$ cat src/rtl/spi_frame_pkg.sv
// spi_frame_pkg: frame geometry and FSM states shared by the SPI frame slave.
package spi_frame_pkg;
   localparam int FRAME_W = 32;
   localparam int IDX_W = 4;
   localparam int DATA_W = 28;
   localparam int STATUS_IDX = 0;
   typedef enum logic {IDLE, SHIFT} state_t;
endpackage

$ cat src/rtl/spi_frame_slave_if.sv
// spi_frame_slave_if: SPI pins plus receive strobe, transmit sources and status for the frame slave.
interface spi_frame_slave_if #(parameter int N_CH = 16);
   import spi_frame_pkg::*;
   logic spi_clk, spi_cs, spi_mosi, spi_miso;
   logic rx_valid, frame_err;
   logic [IDX_W-1:0] rx_index;
   logic [DATA_W-1:0] rx_data, status;
   logic [N_CH-1:0] tx_valid, tx_ready;
   logic [N_CH*DATA_W-1:0] tx_data;
   modport slave (
      input spi_clk, spi_cs, spi_mosi, tx_valid, tx_data, status,
      output spi_miso, rx_valid, rx_index, rx_data, frame_err, tx_ready
   );
   modport master (
      output spi_clk, spi_cs, spi_mosi, tx_valid, tx_data, status,
      input spi_miso, rx_valid, rx_index, rx_data, frame_err, tx_ready
   );
endinterface

$ cat src/rtl/spi_sync.sv
// spi_sync: N-stage flip-flop synchroniser with a selectable reset value.
module spi_sync #(
   parameter int STAGES = 2,
   parameter bit RST_VAL = 1'b0
) (
   input  logic clk,
   input  logic rst_n,
   input  logic d,
   output logic q
);
   logic [STAGES-1:0] r;
   always_ff @(posedge clk or negedge rst_n)
      if (!rst_n) r <= {STAGES{RST_VAL}};
      else r <= STAGES'({r, d});
   assign q = r[STAGES-1];
endmodule

$ cat src/rtl/spi_frame_slave.sv
// spi_frame_slave: mode-0 SPI slave exchanging one 32-bit indexed frame per chip-select window,
// returning the lowest pending channel word or the status word.
module spi_frame_slave
   import spi_frame_pkg::*;
#(
   parameter int N_CH = 16,
   parameter int SYNC_STAGES = 2
) (
   input logic clk,
   input logic rst_n,
   spi_frame_slave_if.slave bus
);
   state_t state, state_nx;
   logic sck_s, cs_s, mosi_s, sck_q, cs_q, armed;
   logic sck_rise, sck_fall, cs_fall, cs_rise, start, stop, good;
   logic [SYNC_STAGES-1:0] live;
   logic [5:0] cnt;
   logic [FRAME_W-1:0] rx_shift, tx_shift, tx_word;
   logic [IDX_W-1:0] grant, grant_nx;

   spi_sync #(.STAGES(SYNC_STAGES), .RST_VAL(1'b0)) u_sck  (.clk(clk), .rst_n(rst_n), .d(bus.spi_clk),  .q(sck_s));
   spi_sync #(.STAGES(SYNC_STAGES), .RST_VAL(1'b1)) u_cs   (.clk(clk), .rst_n(rst_n), .d(bus.spi_cs),   .q(cs_s));
   spi_sync #(.STAGES(SYNC_STAGES), .RST_VAL(1'b0)) u_mosi (.clk(clk), .rst_n(rst_n), .d(bus.spi_mosi), .q(mosi_s));

   // A CS fall only counts once CS has been seen high with the synchroniser flushed after reset.
   assign sck_rise = sck_s & ~sck_q;
   assign sck_fall = ~sck_s & sck_q;
   assign cs_fall  = armed & cs_q & ~cs_s;
   assign cs_rise  = cs_s & ~cs_q;
   assign bus.spi_miso = (state == SHIFT) & tx_shift[FRAME_W-1];

   always_comb begin
      grant_nx = '0;
      for (int k = N_CH - 1; k >= 1; k--)
         if (bus.tx_valid[k]) grant_nx = IDX_W'(k);
      tx_word = grant_nx == '0 ? {IDX_W'(STATUS_IDX), bus.status}
                               : {grant_nx, bus.tx_data[DATA_W*int'(grant_nx) +: DATA_W]};
   end

   always_comb begin
      start    = (state == IDLE) && cs_fall;
      stop     = (state == SHIFT) && cs_rise;
      good     = stop && cnt == 6'd32;
      state_nx = start ? SHIFT : stop ? IDLE : state;
   end

   always_ff @(posedge clk or negedge rst_n)
      if (!rst_n) state <= IDLE;
      else state <= state_nx;

   always_ff @(posedge clk or negedge rst_n)
      if (!rst_n) begin
         sck_q         <= 1'b0;
         cs_q          <= 1'b1;
         live          <= '0;
         armed         <= 1'b0;
         cnt           <= '0;
         rx_shift      <= '0;
         tx_shift      <= '0;
         grant         <= '0;
         bus.rx_valid  <= 1'b0;
         bus.frame_err <= 1'b0;
         bus.tx_ready  <= '0;
         bus.rx_index  <= '0;
         bus.rx_data   <= '0;
      end else begin
         sck_q <= sck_s;
         cs_q  <= cs_s;
         live  <= SYNC_STAGES'({live, 1'b1});
         armed <= armed | (live[SYNC_STAGES-1] & cs_s);
         if (start) begin
            cnt      <= '0;
            tx_shift <= tx_word;
            grant    <= grant_nx;
         end else if (state == SHIFT) begin
            if (sck_rise) begin
               rx_shift <= {rx_shift[FRAME_W-2:0], mosi_s};
               cnt      <= cnt == 6'd33 ? 6'd33 : cnt + 6'd1;
            end
            if (sck_fall) tx_shift <= {tx_shift[FRAME_W-2:0], 1'b0};
         end
         bus.rx_valid  <= good;
         bus.frame_err <= stop && !good;
         bus.tx_ready  <= good && grant != '0 ? N_CH'(1) << grant : '0;
         if (good) {bus.rx_index, bus.rx_data} <= rx_shift;
      end
endmodule

$ cat src/flat_wrapper.sv
// flat-port wrapper written by rule: the top's interface ports become plain ports
module spi_frame_slave_flat import spi_frame_pkg::*;
#(
   parameter int N_CH = 16,
   parameter int SYNC_STAGES = 2
)
  (clk, rst_n, bus_spi_clk, bus_spi_cs, bus_spi_mosi, bus_tx_valid, bus_tx_data, bus_status, bus_spi_miso, bus_rx_valid, bus_rx_index, bus_rx_data, bus_frame_err, bus_tx_ready);
  spi_frame_slave_if #(.N_CH(N_CH)) bus_i ();
  input logic clk;
  input logic rst_n;
  input wire logic [$bits(bus_i.spi_clk)-1:0] bus_spi_clk;
  input wire logic [$bits(bus_i.spi_cs)-1:0] bus_spi_cs;
  input wire logic [$bits(bus_i.spi_mosi)-1:0] bus_spi_mosi;
  input wire logic [$bits(bus_i.tx_valid)-1:0] bus_tx_valid;
  input wire logic [$bits(bus_i.tx_data)-1:0] bus_tx_data;
  input wire logic [$bits(bus_i.status)-1:0] bus_status;
  output wire logic [$bits(bus_i.spi_miso)-1:0] bus_spi_miso;
  output wire logic [$bits(bus_i.rx_valid)-1:0] bus_rx_valid;
  output wire logic [$bits(bus_i.rx_index)-1:0] bus_rx_index;
  output wire logic [$bits(bus_i.rx_data)-1:0] bus_rx_data;
  output wire logic [$bits(bus_i.frame_err)-1:0] bus_frame_err;
  output wire logic [$bits(bus_i.tx_ready)-1:0] bus_tx_ready;
  assign bus_i.spi_clk = bus_spi_clk;
  assign bus_i.spi_cs = bus_spi_cs;
  assign bus_i.spi_mosi = bus_spi_mosi;
  assign bus_i.tx_valid = bus_tx_valid;
  assign bus_i.tx_data = bus_tx_data;
  assign bus_i.status = bus_status;
  assign bus_spi_miso = bus_i.spi_miso;
  assign bus_rx_valid = bus_i.rx_valid;
  assign bus_rx_index = bus_i.rx_index;
  assign bus_rx_data = bus_i.rx_data;
  assign bus_frame_err = bus_i.frame_err;
  assign bus_tx_ready = bus_i.tx_ready;
  spi_frame_slave #(.N_CH(N_CH), .SYNC_STAGES(SYNC_STAGES)) u_core (.clk(clk), .rst_n(rst_n), .bus(bus_i));
endmodule
$ cat config.mk
export PLATFORM = ihp-sg13g2
export DESIGN_NAME = spi_frame_slave_flat
export DESIGN_NICKNAME = d
export VERILOG_FILES = /design/src/rtl/spi_frame_pkg.sv /design/src/rtl/spi_frame_slave_if.sv /design/src/rtl/spi_sync.sv /design/src/rtl/spi_frame_slave.sv /design/src/flat_wrapper.sv
export SDC_FILE = /design/constraint.sdc
export NUM_CORES = 1
export LEC_CHECK = 0
export BUFFER_PORTS_ARGS = -buffer_cell sg13g2_buf_2
export CORE_UTILIZATION = 35
export DETAILED_ROUTE_END_ITERATION = 16
export SYNTH_ARGS = -nofsm -noshare
export SYNTH_HDL_FRONTEND = slang
export SYNTH_SLANG_ARGS = --single-unit
export TNS_END_PERCENT = 10
$ cat constraint.sdc
create_clock -name clk -period 5.9 [get_ports clk]
set_clock_uncertainty 0.15 [all_clocks]
set_input_delay 1.18 -clock clk [delete_from_list [all_inputs] [get_ports clk]]
set_output_delay 1.18 -clock clk [all_outputs]
set_load 0.02 [all_outputs]
==> results summary, run 1 <==
The flow ran to the end, but the final reports show violations. The final reports fail on max-fanout violations. The ratio of cells with drive above 1 in the final layout is 29.86%.

The data arrival at the endpoint of the critical path is roughly 3.7 ns. The peak supply drop is 1.915 mV. Using the TritonRoute via totals, the vias-per-cell ratio works out to just over 6. The effective utilization at floorplan came out at a little over a third.

The wire length on Metal4 came out at 4808 um. Max-cap violations in this run came to 0. The number of buffers between clock root and the deepest sink is 3. The sequential fraction of the synthesis area is around a third. The total of buffers placed on input and output ports is between 500 and 600.

The detailed-routing wirelength on Metal2 came out at roughly 32000 um. The total half-perimeter wirelength after legalization and detailed placement came out at roughly 61000 um. After synthesis, the largest area contributor takes up about a third of total cell area. The repair_antennas step left the layout with diodes totalling 0.

The y dimension of the die came out at approximately 270 um. The library cell used most frequently in the layout, excluding fill and tap cells, is sg13g2_buf_2. At the pin with the least slew margin, the transition time is 0.5244 ns. The cell area after technology mapping is ~19000 sq um. The pin count of the biggest net entering global routing is 17.

The number of buffers inserted for hold repair after clock tree synthesis is 0. The total CTS buffers is a little under 50. In this run the worst path has a maximum fanout of 8. The final worst-path cycle share is ~61%.

The dominant combinational cell family by area after synthesis is simple AND/OR/NAND/NOR gates. The root buffer cell chosen for the clock tree is sg13g2_buf_8. The min-delay analysis places its worst path in the category reg -> reg. The fraction of the core area covered by cells at the end of the flow came out at between 40% and 50%. The required time at the endpoint of the critical path came out at just under 6 ns. The area of the die is between 70000 and 80000 sq um. The global router's overall resource usage came out at between 10% and 20%. The net count after synthesis is roughly 1.9k. The routed length per instance came out at around 35 um. In this design, the stage delay of the slowest critical-path cell is 0.31 ns. The number of buffers added for setup after CTS is 0. The instance count of the mapped netlist came out at around 1.4k. In the final layout, flip-flops and latches occupy 6613 sq um. The source-to-sink clock delay at the later pin of the worst-skew pair is 0.37 ns. The routability congestion estimate from global placement is about 0.67. The count of instances resized after the clock tree is built is 0.

The post-route minimum period came out at between 3 and 4 ns. The worst reg2reg path startpoint is u_core.state. The hold violation count in the final report is 0. By startpoint and endpoint, the worst setup path is classified as in -> reg. The clock sink count is about 140. Detailed routing placed a total of ~34000 um of wire on Metal3. The number of max-fanout violations in the final report is 1. The fraction of the mapped netlist area in compound gates came out at a little under 20%.

The top achievable clock speed is about 0.28 GHz. The post-synthesis average cell area came out at roughly 14 sq um. The total power density per cell area is 121.1 nW/um^2. The fill cell total of the finished layout is about 3.3k.

The I/O pin count is ~550. The count of yosys warnings during synthesis is 1. The critical path startpoint is bus_tx_valid[6]. In this run the remaining antenna-violating nets after routing total 0. The number of remaining DRC errors came out at 0.

The placement row count came out at 61. The width of the die came out at about 270 um. Leaving out fill and tap cells, the most frequent cells in the layout are sg13g2_buf_2 (546), sg13g2_o21ai_1 (199), sg13g2_inv_1 (178), sg13g2_buf_1 (166), sg13g2_nand2b_1 (145). The post-synthesis register bit count came out at roughly 140. The count of pins over their slew limit came out at 0. Across all register-to-register paths, the minimum setup slack is slightly below 4 ns. The final-layout setup total negative slack came out at 0 ns. Summing all multi-input logic gate instances after layout gives between 10000 and 15000 sq um. The worst hold path begins at u_core.u_cs.r[0]. The first global-routing pass estimated between 90000 and 100000 um of wire. The most numerous cell type found on the critical path is sg13g2_buf_1.

Along the worst hold path, the cell count comes to 0. The via count of the first global-routing pass is roughly 13k. The count of unique library cells instantiated by Yosys is 38. The path with the worst hold slack has its endpoint at u_core.u_cs.r[1].

The count of routing violations after the opening detailed-route iteration came out at 1067. The clock transition at the registers of the reported paths came out at approximately 0.030 ns. The number of detailed-route iterations in the first pass came out at 5. STA classifies the critical path startpoint as an input pin. The number of tap cells added at floorplan came out at 0. The basic-gate share of the synthesized area counting and, or, nand and nor cells came out at between 20% and 30%. The setup-violating endpoint count in the final report came out at 0. The endpoint of the lowest-slack register-to-register path is u_core.tx_shift[8]. At the end of the flow, the number of nets in the layout was 2518. In the post-synthesis netlist, the biggest area contributors are sg13g2_dfrbpq_1 (35%), sg13g2_o21ai_1 (9.5%), sg13g2_mux2_1 (9.1%), sg13g2_nand2b_1 (6.9%), sg13g2_nand3_1 (5.5%). The largest total area in the synthesized netlist belongs to sg13g2_dfrbpq_1. TritonCTS built the clock tree. The initial antenna violation count came out at 0.

STA classifies the critical path endpoint as a flip-flop. The remaining global-route overflow came out at 0. The leakage power figure is between 1500 and 2000 nW.

Setup repair after global routing left no endpoint under its margin. The total number of H-tree levels came out at 5. For this run, the leading register cell type out of synthesis is sg13g2_dfrbpq_1. The worst-path cell with the longest stage delay is sg13g2_or4_1. The area added between synthesis and finish came out at 33.75%. The placeable core area is ~53000 sq um. Summed over all layers, the routed wires come to between 70000 and 80000 um. The mux cell area share after synthesis came out at a little under a tenth. After Yosys synthesis, XOR and XNOR cells account for less than 1% of the synthesized area. The critical path goes through buf_2, or4_1, buf_1, buf_1, nor3_1, buf_2, buf_1, buf_1, buf_1, buf_1, nand2b_1, o21ai_1, mux2_1, or2_1, a221oi_1. The overall via count from detail_route is approximately 13k. The path depth of the worst reg2reg path came out at 9. The relative slew slack came out at ~79%.
[cell usage after synthesis (6+ instances only)]
master,number
sg13g2_o21ai_1,199
sg13g2_inv_1,171
sg13g2_nand2b_1,145
sg13g2_dfrbpq_1,135
sg13g2_nand3_1,115
sg13g2_mux2_1,95
sg13g2_buf_1,88
sg13g2_a22oi_1,87
sg13g2_nand2_1,68
sg13g2_a221oi_1,57
sg13g2_nand4_1,54
sg13g2_nor2_1,32
sg13g2_or2_1,32
sg13g2_buf_2,29
sg13g2_nor3_1,11
sg13g2_buf_4,9
sg13g2_a21oi_1,8
sg13g2_buf_8,8
sg13g2_nor4_1,7
sg13g2_a21o_1,6
sg13g2_nand3b_1,6
[registers in the layout (all words and copies together) (netlist names)]
signal,count
u_core.live,2
u_core.u_cs.r,2
u_core.cnt,6
u_core.grant,4
u_core.sck_q,1
u_core.state,1
u_core.bus.frame_err,1
u_core.bus.rx_index,4
u_core.bus.rx_data,28
u_core.cs_q,1
u_core.tx_shift,32
u_core.u_sck.r,2
u_core.u_mosi.r,2
u_core.rx_shift,32
u_core.bus.rx_valid,1
u_core.bus.tx_ready,15
u_core.armed,1
[where the power goes]
group	internal [mW]	switching [mW]	total, mW
combinational	0.239	0.247	0.487
sequential	1.39	0.0458	1.44
clock	0.806	0.334	1.14
[how the worst max path moves through the flow]
stage / depth (start not counted) / slack [ns] / to
global route: 15 / 2.14 / u_core.tx_shift[21]
finish: 15 / 2.30 / u_core.tx_shift[21]
global placement: 15 / 2.07 / u_core.tx_shift[21]
CTS: 15 / 2.40 / u_core.tx_shift[21]
detailed placement: 15 / 2.02 / u_core.tx_shift[21]
floorplan: 11 / 3.18 / u_core.tx_shift[10]
[final cells by class]
type	count	share of cell area (%)
tie cells	2	0.05733
clock inverters	7	0.1505
repair buffers	712	24.32
multi-input cells	949	39.71
flip-flops and latches	135	26.12
clock buffers	49	5.941
inverters	172	3.705
[worst max-delay path, delay by kind of cell]
| family | cells | cell delay, ns |
|---|---|---|
| buf+inv | 8 | 1.42 |
| simple gates | 4 | 0.82 |
| compound gates | 2 | 0.13 |
| mux | 1 | 0.12 |
[per-stage QoR]
| step | cells | hold slack, ns | setup slack, ns | power (mW) | cell area (sq um) |
|---|---|---|---|---|---|
| 2_1_floorplan | 1394 | 0.03358 | 3.181 | 1.710 | 18930 |
| 3_3_place_gp | 1970 | 0.03393 | 2.067 | 1.916 | 23780 |
| 3_5_place_dp | 1970 | 0.03422 | 2.021 | 1.927 | 23780 |
| 4_1_cts | 2026 | 0.02916 | 2.398 | 3.078 | 25320 |
| 5_1_grt | 2026 | 0.01762 | 2.142 | 3.187 | 25320 |
| 6_report | 2026 | 0.03492 | 2.300 | 3.066 | 25320 |
[logic make-up after synthesis]
logic type	Yosys count
and+or+nand+nor	492
AOI/OAI and AO/OA	357
buffers and inverters	308
DFF	135
muxes	96
xor gates and xnor gates	4
other	2
[routing by layer]
metal	GRT usage, %	vias up	part of all wire, %
Metal5	0	-	0.076
Metal3	21.35	556	48
Metal1	-	6227	-
Metal2	28.94	5830	45
Metal4	0.7423	15	6.8
Note: power is estimated with default switching activity, not from simulation.
==> inputs of run 2 (changes only) <==
- clock period: 5.9 -> 3.29 ns (I/O delays scaled with it)
==> run 2 against run 1 <==
The run still ends with max-fanout violations unresolved. Setup slack got worse by 1.5 ns. Total power increased by 80%. Critical path depth decreased by 5. Wire length increased by 0.79%. Flip-flop and latch count unchanged. Global-route usage increased by 0.093 points. Final area increased by 0.38%. Die area unchanged. First-iteration DRC count decreased by 9.1%. Clock power increased by 81%. Sequential share of layout area decreased by 0.099 points. Non-clock buffer count increased by 9. Highest routed layer unchanged.
==> results summary, run 2 (synthesis results as in run 1) <==
The width of the die is 267.6 um (unchanged). The worst setup path is of the in -> reg kind. The global-route wire length before repair came out at 100500 um (+0.62%). The required time at the endpoint of the critical path is 3.36 ns (-2.61 ns). The pin count of the biggest net entering global routing is 17 (unchanged).

The total half-perimeter wirelength after legalization and detailed placement is 61750 um (+0.57%). The flop-to-flop setup slack is 1.41 ns (-2.50 ns). The max-cap violation count is 0 (unchanged). The total number of H-tree levels came to 5 (unchanged). The number of detailed-route iterations in the first pass is 5 (unchanged).

The post-route worst setup slack was 0.7780 ns (-1.522 ns). The number of cells on the worst hold path came to 0 (unchanged). The placement row count is 61 (unchanged). For hold timing, the worst endpoint is u_core.u_mosi.r[1]. In this run the critical register-to-register path is captured at u_core.bus.rx_data[9]. From synthesis to final layout, the design area changed by 34.25%. The total of buffers placed on input and output ports came out at 545 (unchanged).

The hold violation count in the final report is 0 (unchanged). The data arrival at the endpoint of the critical path came out at 2.58 ns (-1.09 ns). The number of buffers inserted for hold repair after clock tree synthesis is 0 (unchanged). The post-placement worst setup slack was 0.4409 ns (-1.580 ns). The endpoint class of the critical path is a flip-flop. The average via count per standard cell was 6.236 (about the same). The effective utilization at floorplan came out at 35.41% (unchanged).

The total Metal3 wirelength after detailed routing is 34220 um (+1.1%). The source-to-sink clock delay at the later pin of the worst-skew pair is 0.37 ns (about the same). The wire length on Metal4 is 3950 um (-18%).

The overall power of the completed layout came to 5.509 mW (+80%). The peak supply drop came to 2.875 mV (+50%). The number of remaining DRC errors is 0 (unchanged).

The kind of start point of the critical path is an input pin. The ratio of cells with drive above 1 in the final layout is 30.17% (+0.31 points). The post-route minimum period is ~2.5 ns. The placeable core area came out at 53460 sq um (unchanged). The clock sink count came out at 135 (unchanged).

The run finished, with violations left. The count of pins over their slew limit came to 0 (unchanged). The total CTS buffers came to 49 (unchanged). The startpoint identified for the worst hold timing path is u_core.u_mosi.r[0]. In the finished design, the share of the clock period the worst path needs comes to roughly 76%. The number of buffers between clock root and the deepest sink came out at 3 (unchanged). The relative slew slack is 81.58% (+2.5 points). The number of nets in the layout came to 2527 (+0.36%). The worst register-to-register path begins at u_core.cnt[2]. The remaining global-route overflow is 0 (unchanged).

The count of instances resized after the clock tree is built was 0 (unchanged). The path depth of the worst reg2reg path is 8 (-1). The global router's overall resource usage is 12.66% (+0.093 points). The overall via count from detail_route is 12.69k (+0.50%). The top achievable clock speed is about 0.4 GHz.

The detailed-route wire length is 71390 um (+0.79%). The final-layout setup total negative slack is 0 ns (unchanged). The number of nets with antenna violations after detailed routing is 0 (unchanged). The leakage power figure came out at 1892 nW (-0.51%). The min-delay analysis places its worst path in the category reg -> reg. The setup-violating endpoint count in the final report is 0 (unchanged). The initial antenna violation count is 0 (unchanged). The detailed-routing wirelength on Metal2 came to 33180 um (+3.3%).

The number of tap cells added at floorplan came out at 0 (unchanged). The y dimension of the die is 267.6 um (unchanged). Setup repair after global routing left no endpoint under its margin. The fraction of the core area covered by cells at the end of the flow is 47.54% (+0.18 points). The peak fanout along the critical path came out at 8 (unchanged). The clock transition at the registers of the reported paths is 0.03 ns (about the same). The worst hold margin is 0.04020 ns (+0.005281 ns). The routability congestion estimate from global placement is 0.6730 (+0.25%). The count of antenna diodes in the layout is 0 (unchanged). In the layout the commonest cells are sg13g2_buf_2 (554), sg13g2_o21ai_1 (199), sg13g2_inv_1 (178), sg13g2_buf_1 (166), sg13g2_nand2b_1 (145). The total power density per cell area came out at 216.8 nW/um^2 (+79%). The number of max-fanout violations in the final report came out at 1 (unchanged).

The I/O pin count is 548 (unchanged). The CTS tree is built. The number of buffers added for setup after CTS is 0 (unchanged). The cell count after placement is 1979 (+0.46%). The count of routing violations after the opening detailed-route iteration is 970 (-9.1%). The cell at the root of the clock tree is sg13g2_buf_8. The slew at the pin closest to its max-slew limit came out at 0.4618 ns (-0.06254 ns). The largest registers in the layout are u_core.rx_shift (32), u_core.tx_shift (32), u_core.bus.rx_data (28).

The standard cell area after detailed placement is 23870 sq um (+0.40%). The via count of the first global-routing pass is 12.72k (-0.47%). The routed length per instance came out at 35.08 um (+0.34%). The leading cell type in the layout, fill and taps excluded is sg13g2_buf_2. The post-route standard cell area excluding fillers was 25420 sq um (+0.38%). The area of the die came to 71590 sq um (unchanged). The final reports fail on max-fanout violations.

The number of standard cells in the layout, taps in and fillers out is 2035 (+0.44%).
run 2: routing by layer:
layer / part of all wire [%] / up-vias / track usage, %
Metal1: - / 6245 / -
Metal2: 46 / 5957 / 28.98
Metal3: 48 / 483 / 21.69
Metal4: 5.5 / 6 / 0.6884
Metal5: 0.049 / - / 0
run 2: worst max path at each step:
stage / start / endpoint / slack, ns / cells after the start
floorplan: bus_tx_valid[11] / u_core.tx_shift[10] / 1.09 / 11
global placement: bus_tx_valid[11] / u_core.tx_shift[9] / 0.48 / 10
detailed placement: bus_tx_valid[11] / u_core.tx_shift[9] / 0.44 / 10
CTS: bus_tx_valid[11] / u_core.tx_shift[9] / 0.82 / 10
global route: bus_tx_valid[5] / u_core.tx_shift[14] / 0.67 / 12
finish: bus_tx_valid[11] / u_core.tx_shift[15] / 0.78 / 10
run 2: power breakdown:
| group | switching [mW] | internal, mW |
|---|---|---|
| Clock | 0.613 | 1.45 |
| Sequential | 0.0830 | 2.50 |
| Combinational | 0.439 | 0.430 |
run 2: area by class of cell:
class | count | area [sq um]
timing repair buffer | 721 | 6254
fill | 3334 | 28040
multi-input combinational | 949 | 10050
sequential | 135 | 6613
tie | 2 | 14.52
inverter | 172 | 938.0
clock buffer | 49 | 1504
clock inverter | 7 | 38.10
run 2: worst max-delay path: stages:
cell and delay (ns):
sg13g2_buf_2 0.10, sg13g2_nor2_2 0.06, sg13g2_a221oi_1 0.13, sg13g2_nor4_2 0.39
sg13g2_buf_1 0.29, sg13g2_buf_1 0.24, sg13g2_o21ai_1 0.12, sg13g2_nand3_1 0.08
sg13g2_nand4_1 0.31, sg13g2_a221oi_1 0.21
